## src/rtl/progloader.sv

```systemverilog
// Program-memory loader: byte stream -> 16-bit words (high byte first) written from address 0, XOR-checked.
// Latency: each word is written the cycle after its low byte is accepted; done/error rise the cycle after the last byte.
// Backpressure: in_ready is registered and held for the whole receive phase; the source may stall freely.
//
// Ports: clk/reset (sync, active-low); start pulse; in_data/in_valid/in_ready byte stream;
//        mem_we/mem_wa/mem_wd program memory write port; cpu_hold, busy, sticky done/error status.
module progloader #(
    parameter int AW = 10,
    parameter int DW = 16
) (
    input  logic          clk,
    input  logic          reset,
    input  logic          start,
    input  logic [7:0]    in_data,
    input  logic          in_valid,
    output logic          in_ready,
    output logic          mem_we,
    output logic [AW-1:0] mem_wa,
    output logic [DW-1:0] mem_wd,
    output logic          cpu_hold,
    output logic          busy,
    output logic          done,
    output logic          error
);

    typedef enum logic [3:0] {
        S_IDLE,
        S_LEN_HI,
        S_LEN_LO,
        S_DATA_HI,
        S_DATA_LO,
        S_CHK,
        S_DONE,
        S_ERR
    } state_t;

    localparam logic [16:0] MAX_WORDS = 17'(2 ** AW);

    state_t      state;
    logic [7:0]  len_hi;
    logic [7:0]  data_hi;
    logic [7:0]  chk;
    logic [15:0] len;
    // One bit wider than the address so a full 2^AW image terminates without wrapping to 0.
    logic [AW:0] cnt;

    logic        acc;
    logic [16:0] len_new;
    logic [15:0] cnt_inc;

    assign acc     = in_valid && in_ready;
    assign len_new = {1'b0, len_hi, in_data};
    assign cnt_inc = 16'(cnt) + 16'd1;

    always_ff @(posedge clk) begin
        if (!reset) begin
            state    <= S_IDLE;
            in_ready <= 1'b0;
            mem_we   <= 1'b0;
            mem_wa   <= '0;
            mem_wd   <= '0;
            cpu_hold <= 1'b0;
            busy     <= 1'b0;
            done     <= 1'b0;
            error    <= 1'b0;
            len_hi   <= '0;
            data_hi  <= '0;
            chk      <= '0;
            len      <= '0;
            cnt      <= '0;
        end else begin
            mem_we <= 1'b0;
            case (state)
                S_IDLE: begin
                    if (start) begin
                        state    <= S_LEN_HI;
                        in_ready <= 1'b1;
                        busy     <= 1'b1;
                        cpu_hold <= 1'b1;
                        done     <= 1'b0;
                        error    <= 1'b0;
                        cnt      <= '0;
                        chk      <= '0;
                    end
                end
                S_LEN_HI: begin
                    if (acc) begin
                        len_hi <= in_data;
                        chk    <= chk ^ in_data;
                        state  <= S_LEN_LO;
                    end
                end
                S_LEN_LO: begin
                    if (acc) begin
                        chk <= chk ^ in_data;
                        len <= len_new[15:0];
                        if (len_new == 17'd0 || len_new > MAX_WORDS) begin
                            // Bad length: abort before any write; CPU stays held.
                            state    <= S_ERR;
                            in_ready <= 1'b0;
                            busy     <= 1'b0;
                            error    <= 1'b1;
                        end else begin
                            state <= S_DATA_HI;
                        end
                    end
                end
                S_DATA_HI: begin
                    if (acc) begin
                        data_hi <= in_data;
                        chk     <= chk ^ in_data;
                        state   <= S_DATA_LO;
                    end
                end
                S_DATA_LO: begin
                    if (acc) begin
                        chk    <= chk ^ in_data;
                        mem_we <= 1'b1;
                        mem_wa <= cnt[AW-1:0];
                        mem_wd <= {data_hi, in_data};
                        cnt    <= cnt + 1'b1;
                        state  <= (cnt_inc == len) ? S_CHK : S_DATA_HI;
                    end
                end
                S_CHK: begin
                    if (acc) begin
                        in_ready <= 1'b0;
                        busy     <= 1'b0;
                        if (in_data == chk) begin
                            done     <= 1'b1;
                            cpu_hold <= 1'b0;
                            state    <= S_DONE;
                        end else begin
                            // Partial or corrupt image: keep the CPU held.
                            error <= 1'b1;
                            state <= S_ERR;
                        end
                    end
                end
                // One-cycle terminal states; a start seen here is deliberately dropped.
                S_DONE:  state <= S_IDLE;
                S_ERR:   state <= S_IDLE;
                default: state <= S_IDLE;
            endcase
        end
    end

endmodule

```

## config.mk

```make
export PLATFORM = asap7
export DESIGN_NAME = progloader
export DESIGN_NICKNAME = d
export VERILOG_FILES = /design/src/rtl/progloader.sv
export SDC_FILE = /design/constraint.sdc
export NUM_CORES = 1
export LEC_CHECK = 0
export BUFFER_PORTS_ARGS = -buffer_cell BUFx2_ASAP7_75t_R
export CAP_MARGIN = 20
export CORE_MARGIN = 1.5
export CORE_UTILIZATION = 55
export CORNER = BC
export DETAILED_ROUTE_END_ITERATION = 12
export GPL_TIMING_DRIVEN = 0
export PLACE_DENSITY = 0.88
export SLEW_MARGIN = 25
export SYNTH_ARGS = -nofsm -noshare
export SYNTH_HDL_FRONTEND = slang
export SYNTH_SLANG_ARGS = --single-unit
export TNS_END_PERCENT = 20
```

## constraint.sdc

```tcl
# times in ps, capacitances in fF
create_clock -name clk -period 800 [get_ports clk]
set_clock_uncertainty 20 [all_clocks]
set_input_delay 80 -clock clk [delete_from_list [all_inputs] [get_ports clk]]
set_output_delay 80 -clock clk [all_outputs]
set_load 0.5 [all_outputs]
```

# Word-level counts from Yosys, hierarchy flattened
# Index checks and enable logic that the tools add are counted.
[totals]
regBits = 86
in_bits = 12
out_inout_bits = 32
[op_classes]
n_addsub = 2
magnitude_cmp = 1
eq_ne = 17
mux = 34
bitwise = 1
reduce_logical = 20
[ops]
columns = ["op", "count"]
rows = [
  ["two-way mux 4 bit", 6],
  ["one-hot mux 4 bit (6 select lines)", 1],
  ["two-way mux 11 bit", 2],
  ["one-hot mux 11 bit (2 select lines)", 1],
  ["!= test 2 bit (second input constant)", 9],
  ["logical NOT 17 bit", 1],
  ["== test 12 x 16 -> 1 bit", 1],
  ["> comparator 16 x 11 -> 1 bit (second input constant)", 1],
  ["two-way mux 8 bit", 2],
  ["one-hot mux 8 bit (2 select lines)", 1],
  ["two-way mux 1 bit", 15],
  ["adder 11 x 1 -> 12 bit (second input constant)", 1],
  ["AND reduction 6 bit", 2],
  ["adder 11 x 1 -> 11 bit (second input constant)", 1],
  ["AND reduction 2 bit", 5],
  ["== test 4 x 2 -> 1 bit (second input constant)", 2],
  ["== test 4 x 3 -> 1 bit (second input constant)", 2],
  ["== test 8 bit", 1],
  ["bitwise XOR 8 bit", 1],
  ["two-way mux 3 bit", 2],
  ["one-hot mux 1 bit (3 select lines)", 2],
  ["AND reduction 3 bit", 2],
  ["nonzero test 2 bit", 3],
  ["AND reduction 5 bit", 1],
  ["other kinds (9)", 10],
]

# Logic depth before layout (Yosys ltp)
# Gate-level depths: netlist of the first run.
[logic_depth]
depth_word = 5
ltp_mapped = 8

# Least setup slack after synthesis of the first run
# Ideal clock, no wire load.
[synth_timing]
path_kind = "register to register"
start = "register cnt[2]"
end = "register state[2]"
setup_ps = 15.2
arrival_time_ps = 231.2
t_required_ps = 764.8
setup_slack_ps = 533.6
stages_incl_launch_ff = 9
n_path_buf = 1
period_less_slack_ps = 266.4
cell_sequence = "DFFHQNx1 BUFx6f OR4x1 OR4x1 XNOR2x2 AND4x1 AND4x1 AND5x1 OA211x2"
[synth_between]
elab_chain_len = 5
[synth_lines]
columns = ["element", "line_no", "text"]
rows = [
  ["start, declared", "45", "logic [AW:0] cnt;"],
  ["start signal, assigned", "121", "cnt <= cnt + 1'b1;"],
  ["adder 11 x 1 -> 12 bit", "53", "assign cnt_inc = 16'(cnt) + 16'd1;"],
  ["== test 12 x 16 -> 1 bit", "122", "state <= (cnt_inc == len) ? S_CHK : S_DATA_HI;"],
  ["two-way mux 3 bit", "122", ""],
  ["two-way mux 4 bit", "116", "if (acc) begin"],
  ["one-hot mux 4 bit (6 select lines)", "73", "case (state)"],
  ["end signal, assigned", "122", ""],
  ["end, declared", "39", "state_t state;"],
]
# Every way passes these cells. The select of a mux whose other input is x is not followed.
# A chain may end at the register's enable or synchronous reset.

# Final worst setup path of the first run
# Ends and elaborated chain as after synthesis.

==> flow_summary_export.csv, run 1 <==
group,metric,value,unit
setup_path,crit_start,"cnt[2]$_SDFFE_PN0P_",
setup_path,required,822,ps
yosys,synth.yosys.seq_area_share,0.397,
grt,overflow,0,
pwr,p_clk_frac,0.266,
pwr,p_leak,0.0467,uW
sta,hold_viol,0,
route,routed_wl,1210,microns
setup_path,crit_arrival,301,ps
sta,fmax,3.59,GHz
clocking,clock-root-buffer,"BUFx4",
route,ant_nets,0,
pwr,power_density,5860,nW/um^2
place,routabilityCongestion,0.548,
clocking,postCtsResizedCells,0,
finish,syn_to_final_growth,11.3,%
pwr,pwr-share-seq,0.451,
clocking,clk_pin_slew,23,ps
clocking,cts_buffer_depth,2,
finish,final_core_util,0.621,
yosys,synth_cell_types,31,
clocking,cts_setup_buffers,0,
clocking,htree_num_levels,3,
sta,fin_crit_sh,0.349,
pwr,internal_power,275,uW
grt,grt_pass1_wl,1960,microns
clocking,cts.sinks,85,
place,portBuffers,38,
grt,grt_pass1_vias,4123,
route,drt_iter0_markers,79,
sta,finalSetupTns,0,ps
clocking,tritoncts,"built",
place,hpwl,894,microns
setup_path,critPathCaptureType,"flop",
setup_path,worst-path-max-fanout,7,
floorplanning,die_w,13.7,microns
min_path,holdCritPathClass,"reg -> reg",
yosys,postSynthCellCount,485,
run,max_cap_violations,0,
yosys,yosysWarningCount,1,
finish,nets,546,
clocking,hold_buffers,0,
sta,grt_setup_unrepaired,"false",
yosys,synth_nets,497,
finish,fillerInstances,541,
floorplanning,boundaryPins,44,
pwr,p_comb_frac,0.282,
finish,final_common_cell,"DFFHQNx1",
sta,slew_headroom,0.760,
yosys,async_flop_share,0,
setup_path,r2r_start,"cnt[2]$_SDFFE_PN0P_",
pwr,peakVddDrop,2.13,mV
pwr,p_sw_frac,0.324,
route,wl_per_cell,1.95,microns
grt,grt_max_degree,17,
floorplanning,start_util,0.558,
setup_path,crit_type,"reg -> reg",
sta,finalMaxSlewViolations,0,
sta,tightest_slew,77.0,ps
floorplanning,row_count,39,
yosys,ys_ff_latch,85,
clocking,numCtsBuffers,9,
floorplanning,die_h,13.7,microns
route,firstDrtPassIters,6,
clocking,clk_latency,49,ps
sta,min_period,279,ps
finish,mostFrequentLayoutCells,"DFFHQNx1 (85), BUFx2 (69), INVx1 (63)",
run_status,outcome,"completed",
floorplanning,coreArea,112,sq um
yosys,syn_area,62.5,sq um
setup_path,start_kind,"flop",
grt,gr-usage-all-layers,0.0815,
finish,diodes,0,
pwr,power.total,407,uW
floorplanning,die_area,186,sq um
finish,drive_gt1_frac,0.419,
pwr,p_switching,132,uW
route,via_per_inst,7.20,
route,drc,0,
sta,finalSetupViolCount,0,
min_path,hp-start,"mem_wa[0]$_SDFFE_PN0P_",
yosys,synth_top_flop_cell,"DFFHQNx1",
yosys,avgSynthCellArea,0.129,sq um
route,vias,4444,
-- cells in the mapped netlist, types with 10 or more instances --
| library cell | count | share of area |
|---|---|---|
| AND2x2 | 12 | 0.017 |
| OA211x2 | 55 | 0.10 |
| XOR2x2 | 12 | 0.031 |
| XNOR2x2 | 16 | 0.041 |
| NAND2x1 | 52 | 0.073 |
| AO21x1 | 18 | 0.025 |
| DFFHQNx1 | 85 | 0.40 |
| AND4x1 | 10 | 0.016 |
| OA21x2 | 28 | 0.046 |
| BUFx2 | 31 | 0.036 |
| OR3x1 | 15 | 0.021 |
| NOR2x1 | 20 | 0.028 |
| INVx1 | 63 | 0.044 |
| AND3x1 | 14 | 0.020 |
-- cell families (layout without fill, tap and decap cells) --
family	Yosys count	after routing	share of synthesized area
and+or+nand+nor	148	148	0.216
AOI/OAI and AO/OA	124	124	0.224
buffers and inverters	100	154	0.0913
DFF	85	85	0.397
xor gates and xnor gates	28	28	0.0719
-- path summary, 6_finish.rpt --
path                            endpoint  slack [ps]  depth (start not counted)
hold / removal    mem_wa[0]$_SDFFE_PN0P_          21                          1
setup / recovery   state[2]$_SDFFE_PN0P_         521                          8
hold reg to reg   mem_wa[0]$_SDFFE_PN0P_          21                          1
setup reg to reg   state[2]$_SDFFE_PN0P_         521                          8
-- final cells by class --
| class | count | area [sq um] | share of cell area |
|---|---|---|---|
| well taps | 78 | 2.27 | 0.0327 |
| multi-input cells | 300 | 32.0 | 0.460 |
| repair buffers | 38 | 2.77 | 0.0398 |
| clock inverters | 6 | 0.875 | 0.0126 |
| plain buffers | 37 | 2.95 | 0.0424 |
| flip-flops and latches | 85 | 24.8 | 0.356 |
| inverters | 63 | 2.76 | 0.0396 |
| clock buffers | 10 | 1.15 | 0.0166 |
-- metal layers --
metal | track usage | routed length (microns)
M7 | 0 | 0
M5 | 0.0215 | 31
M6 | 0 | 0
M4 | 0.0213 | 110
M3 | 0.177 | 627
M2 | 0.175 | 436
-- power by group through the flow --
| stage | Clock (uW) | Sequential, uW | Combinational (uW) |
|---|---|---|---|
| 2_1_floorplan | 0 | 190 | 99.0 |
| 4_1_cts | 108 | 184 | 115 |
| 5_1_grt | 112 | 185 | 121 |
| 6_report | 108 | 184 | 115 |
| 3_5_place_dp | 0 | 191 | 114 |
| 3_3_place_gp | 0 | 191 | 113 |
-- registers in the layout (all words and copies together) (netlist names) --
name,count
len,16
mem_wd,16
cnt,11
mem_wa,10
chk,8
data_hi,8
len_hi,8
state,3
busy,1
cpu_hold,1
done,1
error,1
mem_we,1
-- critical path, cell delays in order (launching register included) --
cell      delay [ps]
DFFHQNx1          40
BUFx6f            17
OR4x1             39
OR4x1             32
XNOR2x2           21
AND4x1            21
AND4x1            29
AND5x1            30
OA211x2           19
-- stage by stage --
step	hold WS, ps	setup WS [ps]	cells	cell area, sq um
after global placement	20.3	521	601	67.5
after floorplan	19.0	534	485	62.5
after detailed placement	20.3	519	601	67.5
final	20.8	521	617	69.5
after CTS	21.0	522	617	69.5
after global routing	21.8	517	617	69.5
No activity file was read; power rests on OpenSTA's default activity.
==> inputs of run 2 (changes only) <==
clock period = 270 ps   (was 800 ps; I/O delays follow)
==> flow_summary_export.csv, run 2 (synthesis results as in run 1) <==
group,metric,value,unit
run_status,outcome,"completed",
place,dp_slack,-6.04,ps
grt,grt_pass1_wl,2040,microns
setup_path,reg2reg_slack,2,ps
clocking,cts_buffer_depth,2,
route,wl_per_cell,1.99,microns
setup_path,reg2reg_depth,8,
grt,m4_usage,0.0192,
floorplanning,die_w,13.7,microns
grt,grt_pass1_vias,4217,
route,drt_iter0_markers,98,
setup_path,path_common_cell,"AND4x1",
sta,finalSetupViolCount,0,
floorplanning,die_area,186,sq um
min_path,hold_depth,3,
grt,overflow,0,
run,max_cap_violations,0,
place,routabilityCongestion,0.548,
sta,fmax,3.73,GHz
setup_path,crit_arrival,289,ps
setup_path,crit_type,"reg -> reg",
clocking,clk_pin_slew,23,ps
setup_path,crit_chain,"BUFx6f -> OR4x2 -> OR4x1 -> XNOR2x2 -> AND4x1 -> AND4x1 -> AND5x1 -> OA211x2",
sta,slew_headroom,0.758,
sta,fin_crit_sh,0.992,
finish,multiInputGateArea,32.0,sq um
route,routed_wl,1290,microns
finish,top_regs,"len x16, mem_wd x16, cnt x11",
floorplanning,row_count,39,
sta,grt_setup_unrepaired,"false",
sta,tightest_slew,77.5,ps
place,hpwl,894,microns
finish,diodes,0,
setup_path,start_kind,"flop",
route,ant_nets,0,
setup_path,endpoint,"state[2]$_SDFFE_PN0P_",
sta,setup_slack,2.23,ps
finish,syn_to_final_growth,15.2,%
sta,finalMaxSlewViolations,0,
finish,fillerInstances,515,
setup_path,required,292,ps
sta,hold_viol,0,
setup_path,critPathCaptureType,"flop",
floorplanning,start_util,0.558,
grt,grt_max_degree,17,
clocking,cts.sinks,85,
setup_path,path_delay_family,"simple AND/OR/NAND/NOR gates",
clocking,clock-root-buffer,"BUFx4",
grt,gr-usage-all-layers,0.0852,
finish,drive_gt1_frac,0.453,
route,via_per_inst,7.12,
floorplanning,die_h,13.7,microns
pwr,peakVddDrop,6.22,mV
grt,top_usage_layer,"M3",
place,dp_cells,601,
floorplanning,coreArea,112,sq um
setup_path,critPathBufInv,1,
clocking,clk_latency,49,ps
clocking,numCtsBuffers,9,
setup_path,crit_start,"cnt[2]$_SDFFE_PN0P_",
route,firstDrtPassIters,7,
finish,fin_cells,647,
pwr,power_density,16900,nW/um^2
setup_path,worst_path_max_delay_cell,"DFFHQNx1",
clocking,htree_num_levels,3,
route,drc,0,
finish,layout.area.seq,24.8,sq um
setup_path,r2r_start,"cnt[2]$_SDFFE_PN0P_",
setup_path,reg2reg_to,"state[2]$_SDFFE_PN0P_",
setup_path,slowest_delay,40,ps
clocking,tritoncts,"built",
sta,min_period,268,ps
place,portBuffers,38,
grt,grt_use_m3,0.188,
grt,grt_use_m2,0.182,
floorplanning,boundaryPins,44,
route,vias,4608,
finish,nets,576,
setup_path,worst-path-max-fanout,6,
finish,mostFrequentLayoutCells,"BUFx2 (89), DFFHQNx1 (84), INVx1 (63)",
setup_path,worst-path-stages,8,
finish,final_common_cell,"BUFx2",
min_path,holdCritPathClass,"in -> reg",
pwr,p_leak,0.0493,uW
sta,finalSetupTns,0,ps
[run 2: changes by cell type in the layout (fill, tap and decap cells not counted), sizes merged]
cell	change
BUF	+30
[run 2: worst min-delay path by stage]
stage,from,endpoint
after global routing,in_data[5],len_hi[5]$_SDFFE_PN0P_
after global placement,mem_wa[0]$_SDFFE_PN0P_,mem_wa[0]$_SDFFE_PN0P_
after detailed placement,mem_wa[0]$_SDFFE_PN0P_,mem_wa[0]$_SDFFE_PN0P_
after floorplan,reset,mem_we$_SDFF_PN0_
final,in_data[3],len_hi[3]$_SDFFE_PN0P_
after CTS,in_data[3],len_hi[3]$_SDFFE_PN0P_
[run 2: what timing repair did]
item                       4_1_cts  5_1_grt
gates resized for setup          2        2
hold endpoints to repair        38        0
setup endpoints to repair        1        1
pin swaps                        2        5
hold buffers                    21        0
setup buffers                    1        8
gates cloned                     0        0
[run 2: routing by layer]
metal / vias up / wire [microns]
M1: 1803 / -
M5: 0 / 33
M3: 308 / 683
M4: 47 / 118
M2: 2450 / 451
M6: 0 / 0
M7: - / 0
[run 2: where the power goes]
| group | switching, uW | internal, uW | total, uW |
|---|---|---|---|
| Clock | 195 | 126 | 321 |
| Combinational | 179 | 172 | 350 |
| Sequential | 20.3 | 525 | 545 |
[run 2: cell type report]
cell class,count,area share
Sequential cell,85,0.345
Inverter,63,0.0383
Multi-Input combinational cell,300,0.445
Tap cell,78,0.0316
Timing Repair Buffer,68,0.0707
Clock inverter,6,0.0122
Clock buffer,10,0.0160
Buffer,37,0.0419
[run 2: tightest hold or removal path: stages]
cell,delay (ps)
BUFx2,10
BUFx2,20
OA211x2,24
[run 2: per-stage QoR]
step	hold WS (ps)	utilization	power [uW]	area (sq um)
after detailed placement	20.3	0.603	904	67.5
after global placement	20.3	0.603	900	67.5
after floorplan	10.5	-	856	62.5
after global routing	0.188	0.642	1250	72.0
final	0.238	0.642	1220	72.0
after CTS	0.0403	0.635	1210	71.2
==> inputs of run 3 (changes only) <==
CORE_UTILIZATION = 40   (was 55)
CTS_CLUSTER_DIAMETER = 25   (was default)
GPL_TIMING_DRIVEN = default   (was 0)
PLACE_DENSITY = 0.71   (was 0.88)
==> flow_summary_export.csv, run 3 (synthesis results as in run 1) <==
group,metric,value,unit
pwr,peakVddDrop,4.75,mV
sta,grt_setup_unrepaired,"false",
finish,fillerInstances,741,
setup_path,worst-path-max-fanout,5,
run,max_cap_violations,0,
route,wl_per_cell,1.96,microns
floorplanning,die_w,15.5,microns
clocking,cts_setup_buffers,0,
clocking,tritoncts,"built",
route,firstDrtPassIters,4,
finish,nets,552,
grt,gr-usage-all-layers,0.0636,
floorplanning,coreArea,152,sq um
route,vias,4379,
min_path,hp-start,"in_data[1]",
sta,finalSetupTns,0,ps
setup_path,crit_start,"cnt[3]$_SDFFE_PN0P_",
floorplanning,die_h,15.5,microns
sta,fmax,3.82,GHz
setup_path,crit_type,"reg -> reg",
route,via_per_inst,6.90,
place,hpwl,858,microns
clocking,clk_latency,49,ps
setup_path,crit_arrival,282,ps
finish,final_core_util,0.466,
floorplanning,boundaryPins,44,
finish,multiInputGateArea,32.0,sq um
route,drt_iter0_markers,97,
route,topRoutingLayerUsed,"M5",
finish,final_common_cell,"DFFHQNx1",
grt,grt_max_degree,53,
sta,fin_crit_sh,0.969,
floorplanning,die_area,240,sq um
finish,drive_gt1_frac,0.426,
run_status,outcome,"completed",
min_path,hold_depth,4,
floorplanning,start_util,0.412,
route,wl_m2,503,microns
finish,layout.area.seq,24.8,sq um
grt,grt_pass1_vias,4142,
clocking,numCtsBuffers,9,
place,dp_slack,8.62,ps
finish,mostFrequentLayoutCells,"DFFHQNx1 (85), INVx1 (63), BUFx2 (63)",
pwr,power.total,1230,uW
clocking,clock-root-buffer,"BUFx4",
place,portBuffers,43,
clocking,hold_buffers,19,
route,routed_wl,1240,microns
pwr,power_density,17400,nW/um^2
sta,tightest_slew,104,ps
place,routabilityCongestion,0.535,
min_path,holdCritPathClass,"in -> reg",
sta,setup_slack,8.34,ps
clocking,postCtsResizedCells,0,
setup_path,critPathCaptureType,"flop",
grt,overflow,0,
route,ant_nets,0,
route,dr_wl_m4,82,microns
setup_path,reg2reg_depth,7,
finish,syn_to_final_growth,13.1,%
clocking,cts_buffer_depth,2,
route,drc,0,
setup_path,start_kind,"flop",
sta,min_period,262,ps
sta,finalMaxSlewViolations,0,
sta,hold_viol,0,
finish,diodes,0,
clocking,clk_pin_slew,22,ps
route,m3_wirelength,619,microns
finish,top_regs,"len x16, mem_wd x16, cnt x11",
pwr,p_leak,0.0472,uW
floorplanning,row_count,45,
sta,finalSetupViolCount,0,
min_path,holdPathEnd,"chk[1]$_SDFFE_PN0P_",
sta,whs,1.60,ps
setup_path,required,290,ps
setup_path,reg2reg_slack,8,ps
grt,grt_pass1_wl,2010,microns
setup_path,reg2reg_to,"state[2]$_SDFFE_PN0P_",
clocking,cts.sinks,85,
sta,slew_headroom,0.674,
clocking,htree_num_levels,3,
setup_path,r2r_start,"cnt[3]$_SDFFE_PN0P_",
-- run 3: worst max-delay path by stage --
stage / to / slack [ps] / cells past startpoint
after floorplan: state[2]$_SDFFE_PN0P_ / 4 / 8
after global placement: state[2]$_SDFFE_PN0P_ / 10 / 7
after detailed placement: state[2]$_SDFFE_PN0P_ / 9 / 7
after CTS: state[2]$_SDFFE_PN0P_ / 10 / 7
after global routing: state[2]$_SDFFE_PN0P_ / 4 / 7
final: state[2]$_SDFFE_PN0P_ / 8 / 7
-- run 3: report_power, final --
part	internal [uW]	switching (uW)	leakage, uW
clock	156	186	0.00163
combinational	166	172	0.0316
sequential	525	24.9	0.0140
-- run 3: final cells by class --
type,count,area share
flip-flops and latches,85,0.351
repair buffers,81,0.0892
inverters,63,0.0390
multi-input cells,300,0.453
clock inverters,4,0.00908
clock buffers,12,0.0219
well taps,90,0.0372
-- run 3: worst max-delay path, cell delays in order, from the launching register on --
cell and delay [ps]:
DFFHQNx1 50, OR4x1 37, OR4x1 30, XNOR2x2 21, AND4x1 21, AND4x1 26, AND5x1 29, OA211x2 19
-- run 3: stage by stage --
| stage | area [sq um] | cells |
|---|---|---|
| 5_1_grt | 70.6 | 635 |
| 3_5_place_dp | 67.1 | 600 |
| 4_1_cts | 70.6 | 635 |
| 3_3_place_gp | 67.1 | 600 |
| 6_report | 70.6 | 635 |
| 2_1_floorplan | 62.5 | 485 |
-- run 3: per-layer routing --
metal,vias to the layer above,global-route usage
M7,-,0
M6,0,0
M5,0,0.0216
M4,43,0.0154
M3,208,0.129
M2,2373,0.142
M1,1755,-
